### src/rtl/floor_request_bank.sv
// Per-floor hall/car call latches for one elevator car, with direction-aware service
// clearing, a fire-service flush and above/here/below summaries for the dispatcher.
module floor_request_bank #(
   parameter int NFLOORS = 5,
   parameter int FW      = 3,
   parameter int CW      = 4
) (
   input  logic               ck,
   input  logic               rst_n,
   input  logic [NFLOORS-1:0] hall_up,
   input  logic [NFLOORS-1:0] hall_dn,
   input  logic [NFLOORS-1:0] car_btn,
   input  logic [FW-1:0]      cur_floor,
   input  logic               at_floor,
   input  logic [1:0]         dir,
   input  logic               flush,
   output logic [NFLOORS-1:0] up_req,
   output logic [NFLOORS-1:0] dn_req,
   output logic [NFLOORS-1:0] car_req,
   output logic [NFLOORS-1:0] pending,
   output logic               req_above,
   output logic               req_here,
   output logic               req_below,
   output logic [CW-1:0]      req_cnt,
   output logic               floor_err
);

   // Top floor has no up call and the bottom floor no down call; masking at the input
   // keeps those bits (and any X on them) out of history, latches and summaries.
   localparam logic [NFLOORS-1:0] UP_MASK = {1'b0, {(NFLOORS-1){1'b1}}};
   localparam logic [NFLOORS-1:0] DN_MASK = {{(NFLOORS-1){1'b1}}, 1'b0};

   logic [NFLOORS-1:0] up_in, dn_in;
   logic [NFLOORS-1:0] up_q, dn_q, car_q;
   logic [NFLOORS-1:0] up_edge, dn_edge, car_edge;
   logic [NFLOORS-1:0] svc_sel, up_clr, dn_clr, car_clr;
   logic               svc;

   assign up_in     = hall_up & UP_MASK;
   assign dn_in     = hall_dn & DN_MASK;
   assign up_edge   = up_in & ~up_q;
   assign dn_edge   = dn_in & ~dn_q;
   assign car_edge  = car_btn & ~car_q;

   assign floor_err = ({1'b0, cur_floor} >= (FW+1)'(NFLOORS));
   assign svc       = at_floor & ~floor_err;

   always_comb begin
      svc_sel = '0;
      for (int i = 0; i < NFLOORS; i++) begin
         svc_sel[i] = svc && (cur_floor == FW'(i));
      end
   end

   // Up calls stay latched while travelling down (and vice versa); idle/reserved clears both.
   assign car_clr = svc_sel;
   assign up_clr  = (dir == 2'b10) ? '0 : svc_sel;
   assign dn_clr  = (dir == 2'b01) ? '0 : svc_sel;

   // History tracks the buttons every cycle, flush included, so a held button never re-fires.
   always_ff @(posedge ck or negedge rst_n) begin
      if (!rst_n) begin
         up_q  <= '0;
         dn_q  <= '0;
         car_q <= '0;
      end else begin
         up_q  <= up_in;
         dn_q  <= dn_in;
         car_q <= car_btn;
      end
   end

   // Per bit: flush beats service clear beats a new press beats hold.
   always_ff @(posedge ck or negedge rst_n) begin
      if (!rst_n) begin
         up_req  <= '0;
         dn_req  <= '0;
         car_req <= '0;
      end else if (flush) begin
         up_req  <= '0;
         dn_req  <= '0;
         car_req <= '0;
      end else begin
         up_req  <= (up_req  | up_edge)  & ~up_clr;
         dn_req  <= (dn_req  | dn_edge)  & ~dn_clr;
         car_req <= (car_req | car_edge) & ~car_clr;
      end
   end

   assign pending = up_req | dn_req | car_req;

   always_comb begin
      req_above = 1'b0;
      req_here  = 1'b0;
      req_below = 1'b0;
      req_cnt   = '0;
      for (int i = 0; i < NFLOORS; i++) begin
         if (FW'(i) > cur_floor)  req_above = req_above | pending[i];
         if (FW'(i) == cur_floor) req_here  = req_here  | pending[i];
         if (FW'(i) < cur_floor)  req_below = req_below | pending[i];
         req_cnt = req_cnt + CW'(up_req[i]) + CW'(dn_req[i]) + CW'(car_req[i]);
      end
      if (floor_err) begin
         req_above = 1'b0;
         req_here  = 1'b0;
         req_below = 1'b0;
      end
   end

endmodule

### config.mk
export PLATFORM = asap7
export DESIGN_NAME = floor_request_bank
export DESIGN_NICKNAME = d
export VERILOG_FILES = /design/src/rtl/floor_request_bank.sv
export SDC_FILE = /design/constraint.sdc
export NUM_CORES = 1
export LEC_CHECK = 0
export ABC_AREA = 1
export ABC_CLOCK_PERIOD_IN_PS = 530
export BUFFER_PORTS_ARGS = -buffer_cell BUFx2_ASAP7_75t_R
export CORE_ASPECT_RATIO = 0.8
export CORE_MARGIN = 3
export CORE_UTILIZATION = 40
export CORNER = BC
export CTS_CLUSTER_DIAMETER = 40
export DETAILED_ROUTE_END_ITERATION = 8
export MAX_ROUTING_LAYER = M5
export PLACE_DENSITY = 0.62
export SKIP_LAST_GASP = 1
export SLEW_MARGIN = 20
export SYNTH_ARGS = -nofsm -noshare
export SYNTH_HDL_FRONTEND = slang
export SYNTH_SLANG_ARGS = --single-unit
### constraint.sdc
# times in ps, capacitances in fF
create_clock -name ck -period 530 [get_ports ck]
set_input_delay 159 -clock ck [delete_from_list [all_inputs] [get_ports ck]]
set_output_delay 159 -clock ck [all_outputs]
set_load 2 [all_outputs]
==> impl_metrics.env, run 1 <==
export IMPL_grt_setup_unrepaired="true"
export IMPL_wl_per_cell_um=1.927
export IMPL_drive_gt1_share_pct=37.08
export IMPL_fmax_mhz=1794
export IMPL_setup_worst_path_start_class="flop"
export IMPL_place_congestion=0.5719
export IMPL_grt_pass1_wl_um=869
export IMPL_layout_common_cells="51 x BUFx2, 28 x DFFASRHQNx1, 28 x TIEHIx1"
export IMPL_stdcell_count=288
export IMPL_synth_seq_cells=28
export IMPL_path_delay_family="adder cells"
export IMPL_final_period_utilization_pct=105.2
export IMPL_clock_path_buffers=2
export IMPL_ys_warn_count=1
export IMPL_die_area_um2=188.0
export IMPL_clock_latency_ps=39
export IMPL_via_per_inst=5.559
export IMPL_antennaDiodeCount=0
export IMPL_routed_wl_um=555
export IMPL_cts_sinks=28
export IMPL_io_pins=52
export IMPL_tightest_slew_ps=94.95
export IMPL_vdd_drop_max_v=0.001755
export IMPL_failed_checks="setup timing"
export IMPL_hold_viol=0
export IMPL_cts_tree="built"
export IMPL_p_per_area_mw_per_mm2=6265
export IMPL_crit_required_ps=371
export IMPL_fin_ws_ps=-27.52
export IMPL_vias=1601
export IMPL_ys_seq_area_share_pct=44.86
export IMPL_rows=24
export IMPL_p_total_mw=0.1914
export IMPL_finalNetCount=275
export IMPL_crit_arrival_ps=399
export IMPL_finalMaxSlewViolations=0
export IMPL_max_slew_margin_rel_pct=70.33
export IMPL_rrSetupSlack_ps=416
export IMPL_cts_clk_slew_worst_paths_ps=37
export IMPL_grt_max_degree=29
export IMPL_cp_num_buf_inv=6
export IMPL_placed_area_um2=29.57
export IMPL_synth_area_um2=23.66
export IMPL_syn_area_per_cell_um2=0.1527
export IMPL_path_class="flop to output port"
export IMPL_overflow=0
export IMPL_p_leak_nw=13.59
export IMPL_io_buffers=49
export IMPL_cp_common_cell="FAx1"
export IMPL_h_tree_depth=1
export IMPL_crit_chain="FAx1 > INVx1 > FAx1 > INVx1 > FAx1 > INVx1 > FAx1 > INVx1 > FAx1 > INVx1 > FAx1 > XOR2x2 > BUFx2"
export IMPL_dp_hpwl_um=476.5
export IMPL_dr_pass1_iters=2
export IMPL_hold_ws_ps=45.32
export IMPL_dp_cells=277
export IMPL_drtIter0Drc=40
export IMPL_die_height_um=12.88
export IMPL_setup_viol=3
export IMPL_numCtsBuffers=3
export IMPL_endpoint_kind="output port"
export IMPL_final_common_cell="BUFx2"
export IMPL_area_delta_synth_final_pct=29.08
export IMPL_coreArea_um2=55.29
export IMPL_syn_inst=155
export IMPL_critPathMaxStageDelay_ps=55
export IMPL_min_period_ps=557.5
export IMPL_grt_use_total_pct=4.749
export IMPL_finalClockSkew_ps=0.4220
export IMPL_status="complete, but fails checks"
export IMPL_initial_core_util_pct=42.80
export IMPL_drc=0
export IMPL_cp_max_fo=2
export IMPL_grt_pass1_vias=1546
export IMPL_synth_distinct_cells=26
export IMPL_die_w_um=14.60
export IMPL_min_path_type="flop to flop"
export IMPL_antenna_left=0
export IMPL_max_cap_viol_count=0
export IMPL_cp_slowest_cell="DFFASRHQNx1"
export IMPL_stdcell_area_um2=30.55
export IMPL_clock_root_buffer="BUFx2"
cells by family after synthesis:
family / after synthesis / share of synthesized area (%)
AO/OA/AOI/OAI: 36 / 19.72
XOR/XNOR: 2 / 1.356
adder cells (fa/ha/maj): 10 / 8.626
buffers and inverters: 40 / 8.872
flip-flops: 28 / 44.86
other: 1 / 0.1848
AND/OR/NAND/NOR: 38 / 16.39
Yosys cell counts:
cell / instances / area, um2
BUFx6f: 1 / 0.1458
NAND2x2: 4 / 0.5832
INVx1: 30 / 1.312
AOI21x1: 12 / 1.400
INVx2: 4 / 0.2333
NAND2x1: 6 / 0.5249
OAI22x1: 1 / 0.1458
NAND3x1: 1 / 0.1604
OR2x2: 2 / 0.1750
AO21x1: 5 / 0.4374
AOI211x1: 10 / 1.750
XOR2x2: 2 / 0.3208
OA211x2: 5 / 0.5832
BUFx4f: 1 / 0.1166
OAI21x1: 1 / 0.1166
DFFASRHQNx1: 28 / 10.61
FAx1: 10 / 2.041
INVx3: 3 / 0.2187
NOR3x1: 1 / 0.1604
NOR2x1: 19 / 1.662
AND3x1: 2 / 0.1750
TIEHIx1: 1 / 0.04374
AO22x1: 1 / 0.1312
NOR2x2: 3 / 0.4374
OA21x2: 1 / 0.1021
BUFx2: 1 / 0.07290
final cells by class:
type | instances | area, um2
Clock buffer | 3 | 0.2187
Clock inverter | 1 | 0.07290
Fill cell | 321 | 24.74
Inverter | 37 | 1.808
Multi-Input combinational cell | 86 | 10.92
Sequential cell | 28 | 10.61
Tap cell | 48 | 1.400
Tie cell | 28 | 1.225
Timing Repair Buffer | 57 | 4.287
metal layers:
| layer | track usage [%] | wire, um | vias to the layer above |
|---|---|---|---|
| M4 | 2.920 | 83 | 29 |
| M2 | 7.818 | 206 | 871 |
| M6 | - | 0 | 0 |
| M5 | 0.7943 | 26 | 0 |
| M7 | - | 0 | - |
| M1 | - | - | 603 |
| M3 | 6.409 | 239 | 98 |
path summary, 6_finish.rpt:
check | from | endpoint | cells past startpoint
worst min register to register | dn_q[2]$_DFF_PN0_ | dn_req[2]$_DFF_PN0_ | 2
min in group asynchronous | rst_n | dn_q[2]$_DFF_PN0_ | 1
worst max register to register | dn_req[2]$_DFF_PN0_ | dn_req[2]$_DFF_PN0_ | 4
worst min-delay path | dn_q[2]$_DFF_PN0_ | dn_req[2]$_DFF_PN0_ | 2
worst max-delay path | dn_req[0]$_DFF_PN0_ | req_cnt[2] | 13
max in group asynchronous | rst_n | car_req[2]$_DFF_PN0_ | 1
what timing repair did:
item,CTS,global route
gates resized for setup,5,0
hold buffers,0,0
setup buffers,7,0
pin swaps,7,0
setup endpoints to repair,4,4
cloned,0,0
tightest hold or removal path: stages, from the launching register on:
cell and delay, ps:
DFFASRHQNx1 45, AOI21x1 10, AOI211x1 7
through the flow:
| step | worst slack [ps] | utilization [%] | TNS, ps |
|---|---|---|---|
| 5_1_grt | -48.26 | 55.25 | -135.6 |
| 2_1_floorplan | 20.06 | - | 0 |
| 4_1_cts | -29.12 | 55.25 | -72.79 |
| 3_5_place_dp | -7.454 | 53.48 | -7.454 |
| 6_report | -27.52 | 55.25 | -69.56 |
| 3_3_place_gp | -4.385 | 53.48 | -4.385 |
state kept, by name (all words and copies together) (netlist names):
name,flops
dn_req,5
up_q,4
dn_q,4
up_req,5
car_q,5
car_req,5
report_power, final:
part           switching, mW  total, mW  internal, mW
clock network         0.0255     0.0345       0.00899
logic                 0.0521     0.0914        0.0393
registers            0.00392     0.0655        0.0616
total                 0.0815      0.191         0.110
(Power assumes the default switching activity.)
==> run 2: changes to the inputs <==
Settings changed: CORE_ASPECT_RATIO 0.8 to not set.
==> impl_metrics.env, run 2 (synthesized netlist as in run 1, its figures left out) <==
export IMPL_status="complete, but fails checks"
export IMPL_failed_checks="setup timing"
export IMPL_place_congestion=0.6071
export IMPL_r2r_worst_path_cells=3
export IMPL_crit_arrival_ps=396
export IMPL_min_path_type="flop to flop"
export IMPL_drive_gt1_share_pct=36.51
export IMPL_clock_latency_ps=38
export IMPL_clock_path_buffers=2
export IMPL_dr_pass1_iters=2
export IMPL_cts_hold_buf=0
export IMPL_p_leak_nw=13.61
export IMPL_routed_wl_um=540
export IMPL_grt_setup_unrepaired="true"
export IMPL_numCtsBuffers=3
export IMPL_coreArea_um2=55.51
export IMPL_drtIter0Drc=60
export IMPL_crit_chain="FAx1 > INVx1 > FAx1 > INVx1 > FAx1 > INVx1 > FAx1 > INVx1 > FAx1 > INVx1 > FAx1 > XOR2x2 > BUFx2"
export IMPL_dp_hpwl_um=478.9
export IMPL_grt_pass1_wl_um=846
export IMPL_tightest_slew_ps=91.67
export IMPL_io_pins=52
export IMPL_rrSetupSlack_ps=416
export IMPL_endpoint_kind="output port"
export IMPL_vdd_drop_max_v=0.001473
export IMPL_layout_common_cells="52 x BUFx2, 28 x INVx1, 28 x DFFASRHQNx1, 28 x TIEHIx1, 19 x NOR2x1"
export IMPL_max_slew_margin_rel_pct=71.35
export IMPL_p_per_area_mw_per_mm2=6359
export IMPL_grt_use_total_pct=4.580
export IMPL_final_common_cell="BUFx2"
export IMPL_cp_slowest_cell="DFFASRHQNx1"
export IMPL_hold_viol=0
export IMPL_finalClockSkew_ps=0.8103
export IMPL_critPathMaxStageDelay_ps=54
export IMPL_antennaDiodeCount=0
export IMPL_max_cap_viol_count=0
export IMPL_min_path_cells=2
export IMPL_antenna_left=0
export IMPL_io_buffers=49
export IMPL_min_period_ps=555.4
export IMPL_setup_worst_path_start_class="flop"
export IMPL_path_class="flop to output port"
export IMPL_cts_sinks=28
export IMPL_dp_cells=286
export IMPL_grt_pass1_vias=1535
export IMPL_die_area_um2=187.4
export IMPL_final_period_utilization_pct=104.8
export IMPL_die_w_um=13.69
export IMPL_finalMaxSlewViolations=0
export IMPL_grt_max_degree=29
export IMPL_fin_ws_ps=-25.35
export IMPL_cts_clk_slew_worst_paths_ps=34
export IMPL_clock_root_buffer="BUFx2"
export IMPL_vias=1570
export IMPL_crit_required_ps=371
export IMPL_cts_tree="built"
export IMPL_cp_max_fo=3
export IMPL_setup_viol=3
export IMPL_fmax_mhz=1801
export IMPL_reg2reg_from="car_req[4]$_DFF_PN0_"
export IMPL_fin_setup_tns_ps=-48.08
export IMPL_initial_core_util_pct=42.63
export IMPL_min_from="dn_q[4]$_DFF_PN0_"
export IMPL_min_to="dn_req[4]$_DFF_PN0_"
export IMPL_stdcell_count=295
export IMPL_rows=27
export IMPL_area_delta_synth_final_pct=30.44
export IMPL_cp_common_cell="FAx1"
export IMPL_finalNetCount=276
export IMPL_wl_per_cell_um=1.831
export IMPL_h_tree_depth=1
export IMPL_via_per_inst=5.322
export IMPL_timing_rr_end="car_req[4]$_DFF_PN0_"
export IMPL_overflow=0
export IMPL_drc=0
export IMPL_die_height_um=13.69
run 2: cell types whose count changed in the layout (fill, tap and decap cells not counted), sizes merged:
cell  previous run  this run
BUF             60        62
INV             38        37
run 2: layer usage:
layer  vias to the layer above  GRT usage (%)  wire [um]
M1                         604              -          -
M2                         845          7.575        201
M3                          90          6.266        235
M4                          31          2.204         69
M5                           0          1.255         33
M6                           0              -          0
M7                           -              -          0
run 2: metrics by stage:
| step | hold slack [ps] | setup WS (ps) | cell area [um2] | total power, mW | utilization, % |
|---|---|---|---|---|---|
| finish | 45.61 | -25.35 | 30.87 | 0.1963 | 55.61 |
| global placement | 44.70 | 4.523 | 30.01 | 0.1587 | 54.06 |
| global route | 47.15 | -47.62 | 30.87 | 0.2057 | 55.61 |
| CTS | 45.36 | -29.57 | 30.69 | 0.1982 | 55.29 |
| detailed placement | 44.83 | 5.871 | 30.01 | 0.1587 | 54.06 |
| floorplan | 44.29 | 20.06 | 24.84 | 0.1302 | - |
run 2: report_power, final:
part           internal (mW)  total (mW)  switching, mW  leakage [nW]
clock                 0.0163      0.0400         0.0237         0.283
combinational         0.0394      0.0908         0.0515          10.2
sequential            0.0615      0.0655        0.00391          3.14
run 2: repair_timing:
item / in CTS / in global routing
gates resized for setup: 2 / 0
pin swaps: 2 / 1
setup buffers: 3 / 2
cloned: 0 / 0
endpoints found under the hold margin: 0 / 0
endpoints found under the setup margin: 3 / 3
run 2: worst max-delay path by stage:
| stage | start | end | cells past startpoint |
|---|---|---|---|
| after floorplan | up_req[1]$_DFF_PN0_ | req_cnt[2] | 12 |
| after global placement | up_req[1]$_DFF_PN0_ | req_cnt[2] | 14 |
| after detailed placement | up_req[1]$_DFF_PN0_ | req_cnt[2] | 14 |
| after CTS | dn_req[0]$_DFF_PN0_ | req_cnt[2] | 13 |
| after global routing | dn_req[0]$_DFF_PN0_ | req_cnt[2] | 13 |
| final | dn_req[0]$_DFF_PN0_ | req_cnt[2] | 13 |
run 2: layout make-up:
cell class,count,area [um2]
fill,333,24.64
tie,28,1.225
clock buffer,4,0.3937
multi-input combinational,86,10.91
sequential,28,10.61
timing repair buffer,58,4.359
tap,54,1.575
inverter,37,1.793
run 2: worst max-delay path, delay by kind of cell, from the launching register on:
kind | cells | cell delay, ps
xor+xnor | 1 | 31
fa+ha+maj | 6 | 187
buf+inv | 6 | 84
flops | 1 | 54
==> run 3: changes to the inputs <==
Settings changed: BUFFER_PORTS_ARGS -buffer_cell BUFx2_ASAP7_75t_R to not set, CORE_ASPECT_RATIO set to 0.5, DONT_BUFFER_PORTS set to 1, PLACE_DENSITY 0.62 to 0.54.
==> impl_metrics.env, run 3 (synthesized netlist as in run 1, its figures left out) <==
export IMPL_drive_gt1_share_pct=21.65
export IMPL_clock_root_buffer="BUFx4"
export IMPL_die_area_um2=193.1
export IMPL_dp_hpwl_um=487.5
export IMPL_endpoint_kind="output port"
export IMPL_grt_pass1_wl_um=849
export IMPL_top_layer="M5"
export IMPL_place_ws_ps=10.02
export IMPL_clock_path_buffers=2
export IMPL_area_delta_synth_final_pct=14.54
export IMPL_drtIter0Drc=36
export IMPL_finalNetCount=229
export IMPL_grt_use_total_pct=4.601
export IMPL_antennaDiodeCount=0
export IMPL_final_period_utilization_pct=102.2
export IMPL_timing_rr_end="car_req[4]$_DFF_PN0_"
export IMPL_grt_max_degree=29
export IMPL_p_per_area_mw_per_mm2=6943
export IMPL_layout_common_cells="28 x DFFASRHQNx1, 28 x TIEHIx1, 27 x INVx1"
export IMPL_via_per_inst=6.228
export IMPL_cp_startpoint="dn_req[0]$_DFF_PN0_"
export IMPL_die_w_um=16.88
export IMPL_h_tree_depth=1
export IMPL_place_congestion=0.5955
export IMPL_stdcell_count=232
export IMPL_m2_length_um=189
export IMPL_failed_checks="setup timing"
export IMPL_hold_viol=0
export IMPL_dr_pass1_iters=3
export IMPL_multi_input_area_um2=10.91
export IMPL_routed_wl_um=562
export IMPL_status="complete, but fails checks"
export IMPL_cp_common_cell="FAx1"
export IMPL_clock_latency_ps=41
export IMPL_setup_worst_path_start_class="flop"
export IMPL_drc=0
export IMPL_dp_cells=222
export IMPL_min_path_type="flop to flop"
export IMPL_hold_ws_ps=45.91
export IMPL_cp_slowest_cell="DFFASRHQNx1"
export IMPL_overflow=0
export IMPL_antenna_left=0
export IMPL_grt_setup_unrepaired="true"
export IMPL_rows=19
export IMPL_vdd_drop_max_v=0.002612
export IMPL_cts_clk_slew_worst_paths_ps=22
export IMPL_die_height_um=11.44
export IMPL_max_cap_viol_count=0
export IMPL_min_period_ps=541.9
export IMPL_p_total_mw=0.1882
export IMPL_fin_ws_ps=-11.89
export IMPL_crit_arrival_ps=383
export IMPL_crit_end="req_cnt[1]"
export IMPL_fmax_mhz=1845
export IMPL_crit_required_ps=371
export IMPL_cts_sinks=28
export IMPL_max_slew_margin_rel_pct=78.78
export IMPL_grt_pass1_vias=1409
export IMPL_wl_per_cell_um=2.422
export IMPL_io_buffers=0
export IMPL_crit_chain="FAx1 > INVx1 > FAx1 > INVx1 > FAx1 > INVx1 > FAx1 > INVx1 > FAx1 > INVx1 > FAx1 > BUFx3"
export IMPL_finalMaxSlewViolations=0
export IMPL_p_leak_nw=11.60
export IMPL_fillCellCount=305
export IMPL_reg2reg_from="car_req[4]$_DFF_PN0_"
export IMPL_finalClockSkew_ps=2.024
export IMPL_critPathMaxStageDelay_ps=52
export IMPL_coreArea_um2=55.40
export IMPL_cts_tree="built"
export IMPL_io_pins=52
export IMPL_m3WireLength_um=219
export IMPL_seqCellArea_um2=10.61
export IMPL_tightest_slew_ps=67.90
export IMPL_wl_m4_um=109
export IMPL_rrSetupSlack_ps=410
export IMPL_r2r_worst_path_cells=3
export IMPL_cp_max_fo=3
export IMPL_vias=1445
export IMPL_path_class="flop to output port"
export IMPL_initial_core_util_pct=42.71
export IMPL_numCtsBuffers=3
export IMPL_setup_viol=2
run 3: cell types whose count changed in the layout (fill, tap and decap cells not counted):
cell   before  now
BUFx2      52    0
BUFx3       9   11
BUFx4       0    3
INVx1      28   27
INVx2       6    7
run 3: worst min path at each step:
| stage | slack [ps] | to | from | depth (start not counted) |
|---|---|---|---|---|
| global placement | 46 | up_req[0]$_DFF_PN0_ | up_q[0]$_DFF_PN0_ | 2 |
| CTS | 46 | dn_req[4]$_DFF_PN0_ | dn_q[4]$_DFF_PN0_ | 2 |
| detailed placement | 46 | up_req[0]$_DFF_PN0_ | up_q[0]$_DFF_PN0_ | 2 |
| global route | 48 | dn_req[4]$_DFF_PN0_ | dn_q[4]$_DFF_PN0_ | 2 |
| finish | 46 | up_req[1]$_DFF_PN0_ | up_q[1]$_DFF_PN0_ | 2 |
| floorplan | 44 | dn_req[1]$_DFF_PN0_ | dn_q[1]$_DFF_PN0_ | 2 |
run 3: layout make-up:
| class | instances | share of cell area (%) |
|---|---|---|
| Multi-Input combinational cell | 86 | 40.24 |
| Timing Repair Buffer | 11 | 3.550 |
| Clock buffer | 4 | 1.775 |
| Tie cell | 28 | 4.519 |
| Tap cell | 38 | 4.088 |
| Sequential cell | 28 | 39.16 |
| Inverter | 37 | 6.670 |
run 3: timing repair:
item / CTS / global route
endpoints found under the setup margin: 3 / 3
setup buffers: 6 / 0
pin swaps: 5 / 0
hold buffers: 0 / 0
gates resized for setup: 2 / 1
run 3: critical path: cells and delay by family (launching register included):
kind,cells,cell delay [ps]
fa+ha+maj,6,200
buf+inv,6,89
flops,1,52
run 3: stage by stage:
step	area, um2	util [%]	setup TNS (ps)
6_report	27.10	48.92	-23.75
5_1_grt	27.10	48.92	-67.81
4_1_cts	27.09	48.89	-32.84
3_5_place_dp	26.05	47.03	0
3_3_place_gp	26.05	47.03	0
2_1_floorplan	24.84	-	0
run 3: power by group:
group	internal [mW]	total (mW)	switching [mW]
registers	0.0615	0.0655	0.00395
logic	0.0323	0.0768	0.0445
clock network	0.0222	0.0459	0.0237
run 3: layer usage:
metal  global-route usage [%]  up-vias
M6                          -        0
M2                      6.884      794
M1                          -      511
M7                          -        -
M5                      1.710        0
M4                      3.432       28
M3                      5.676      112
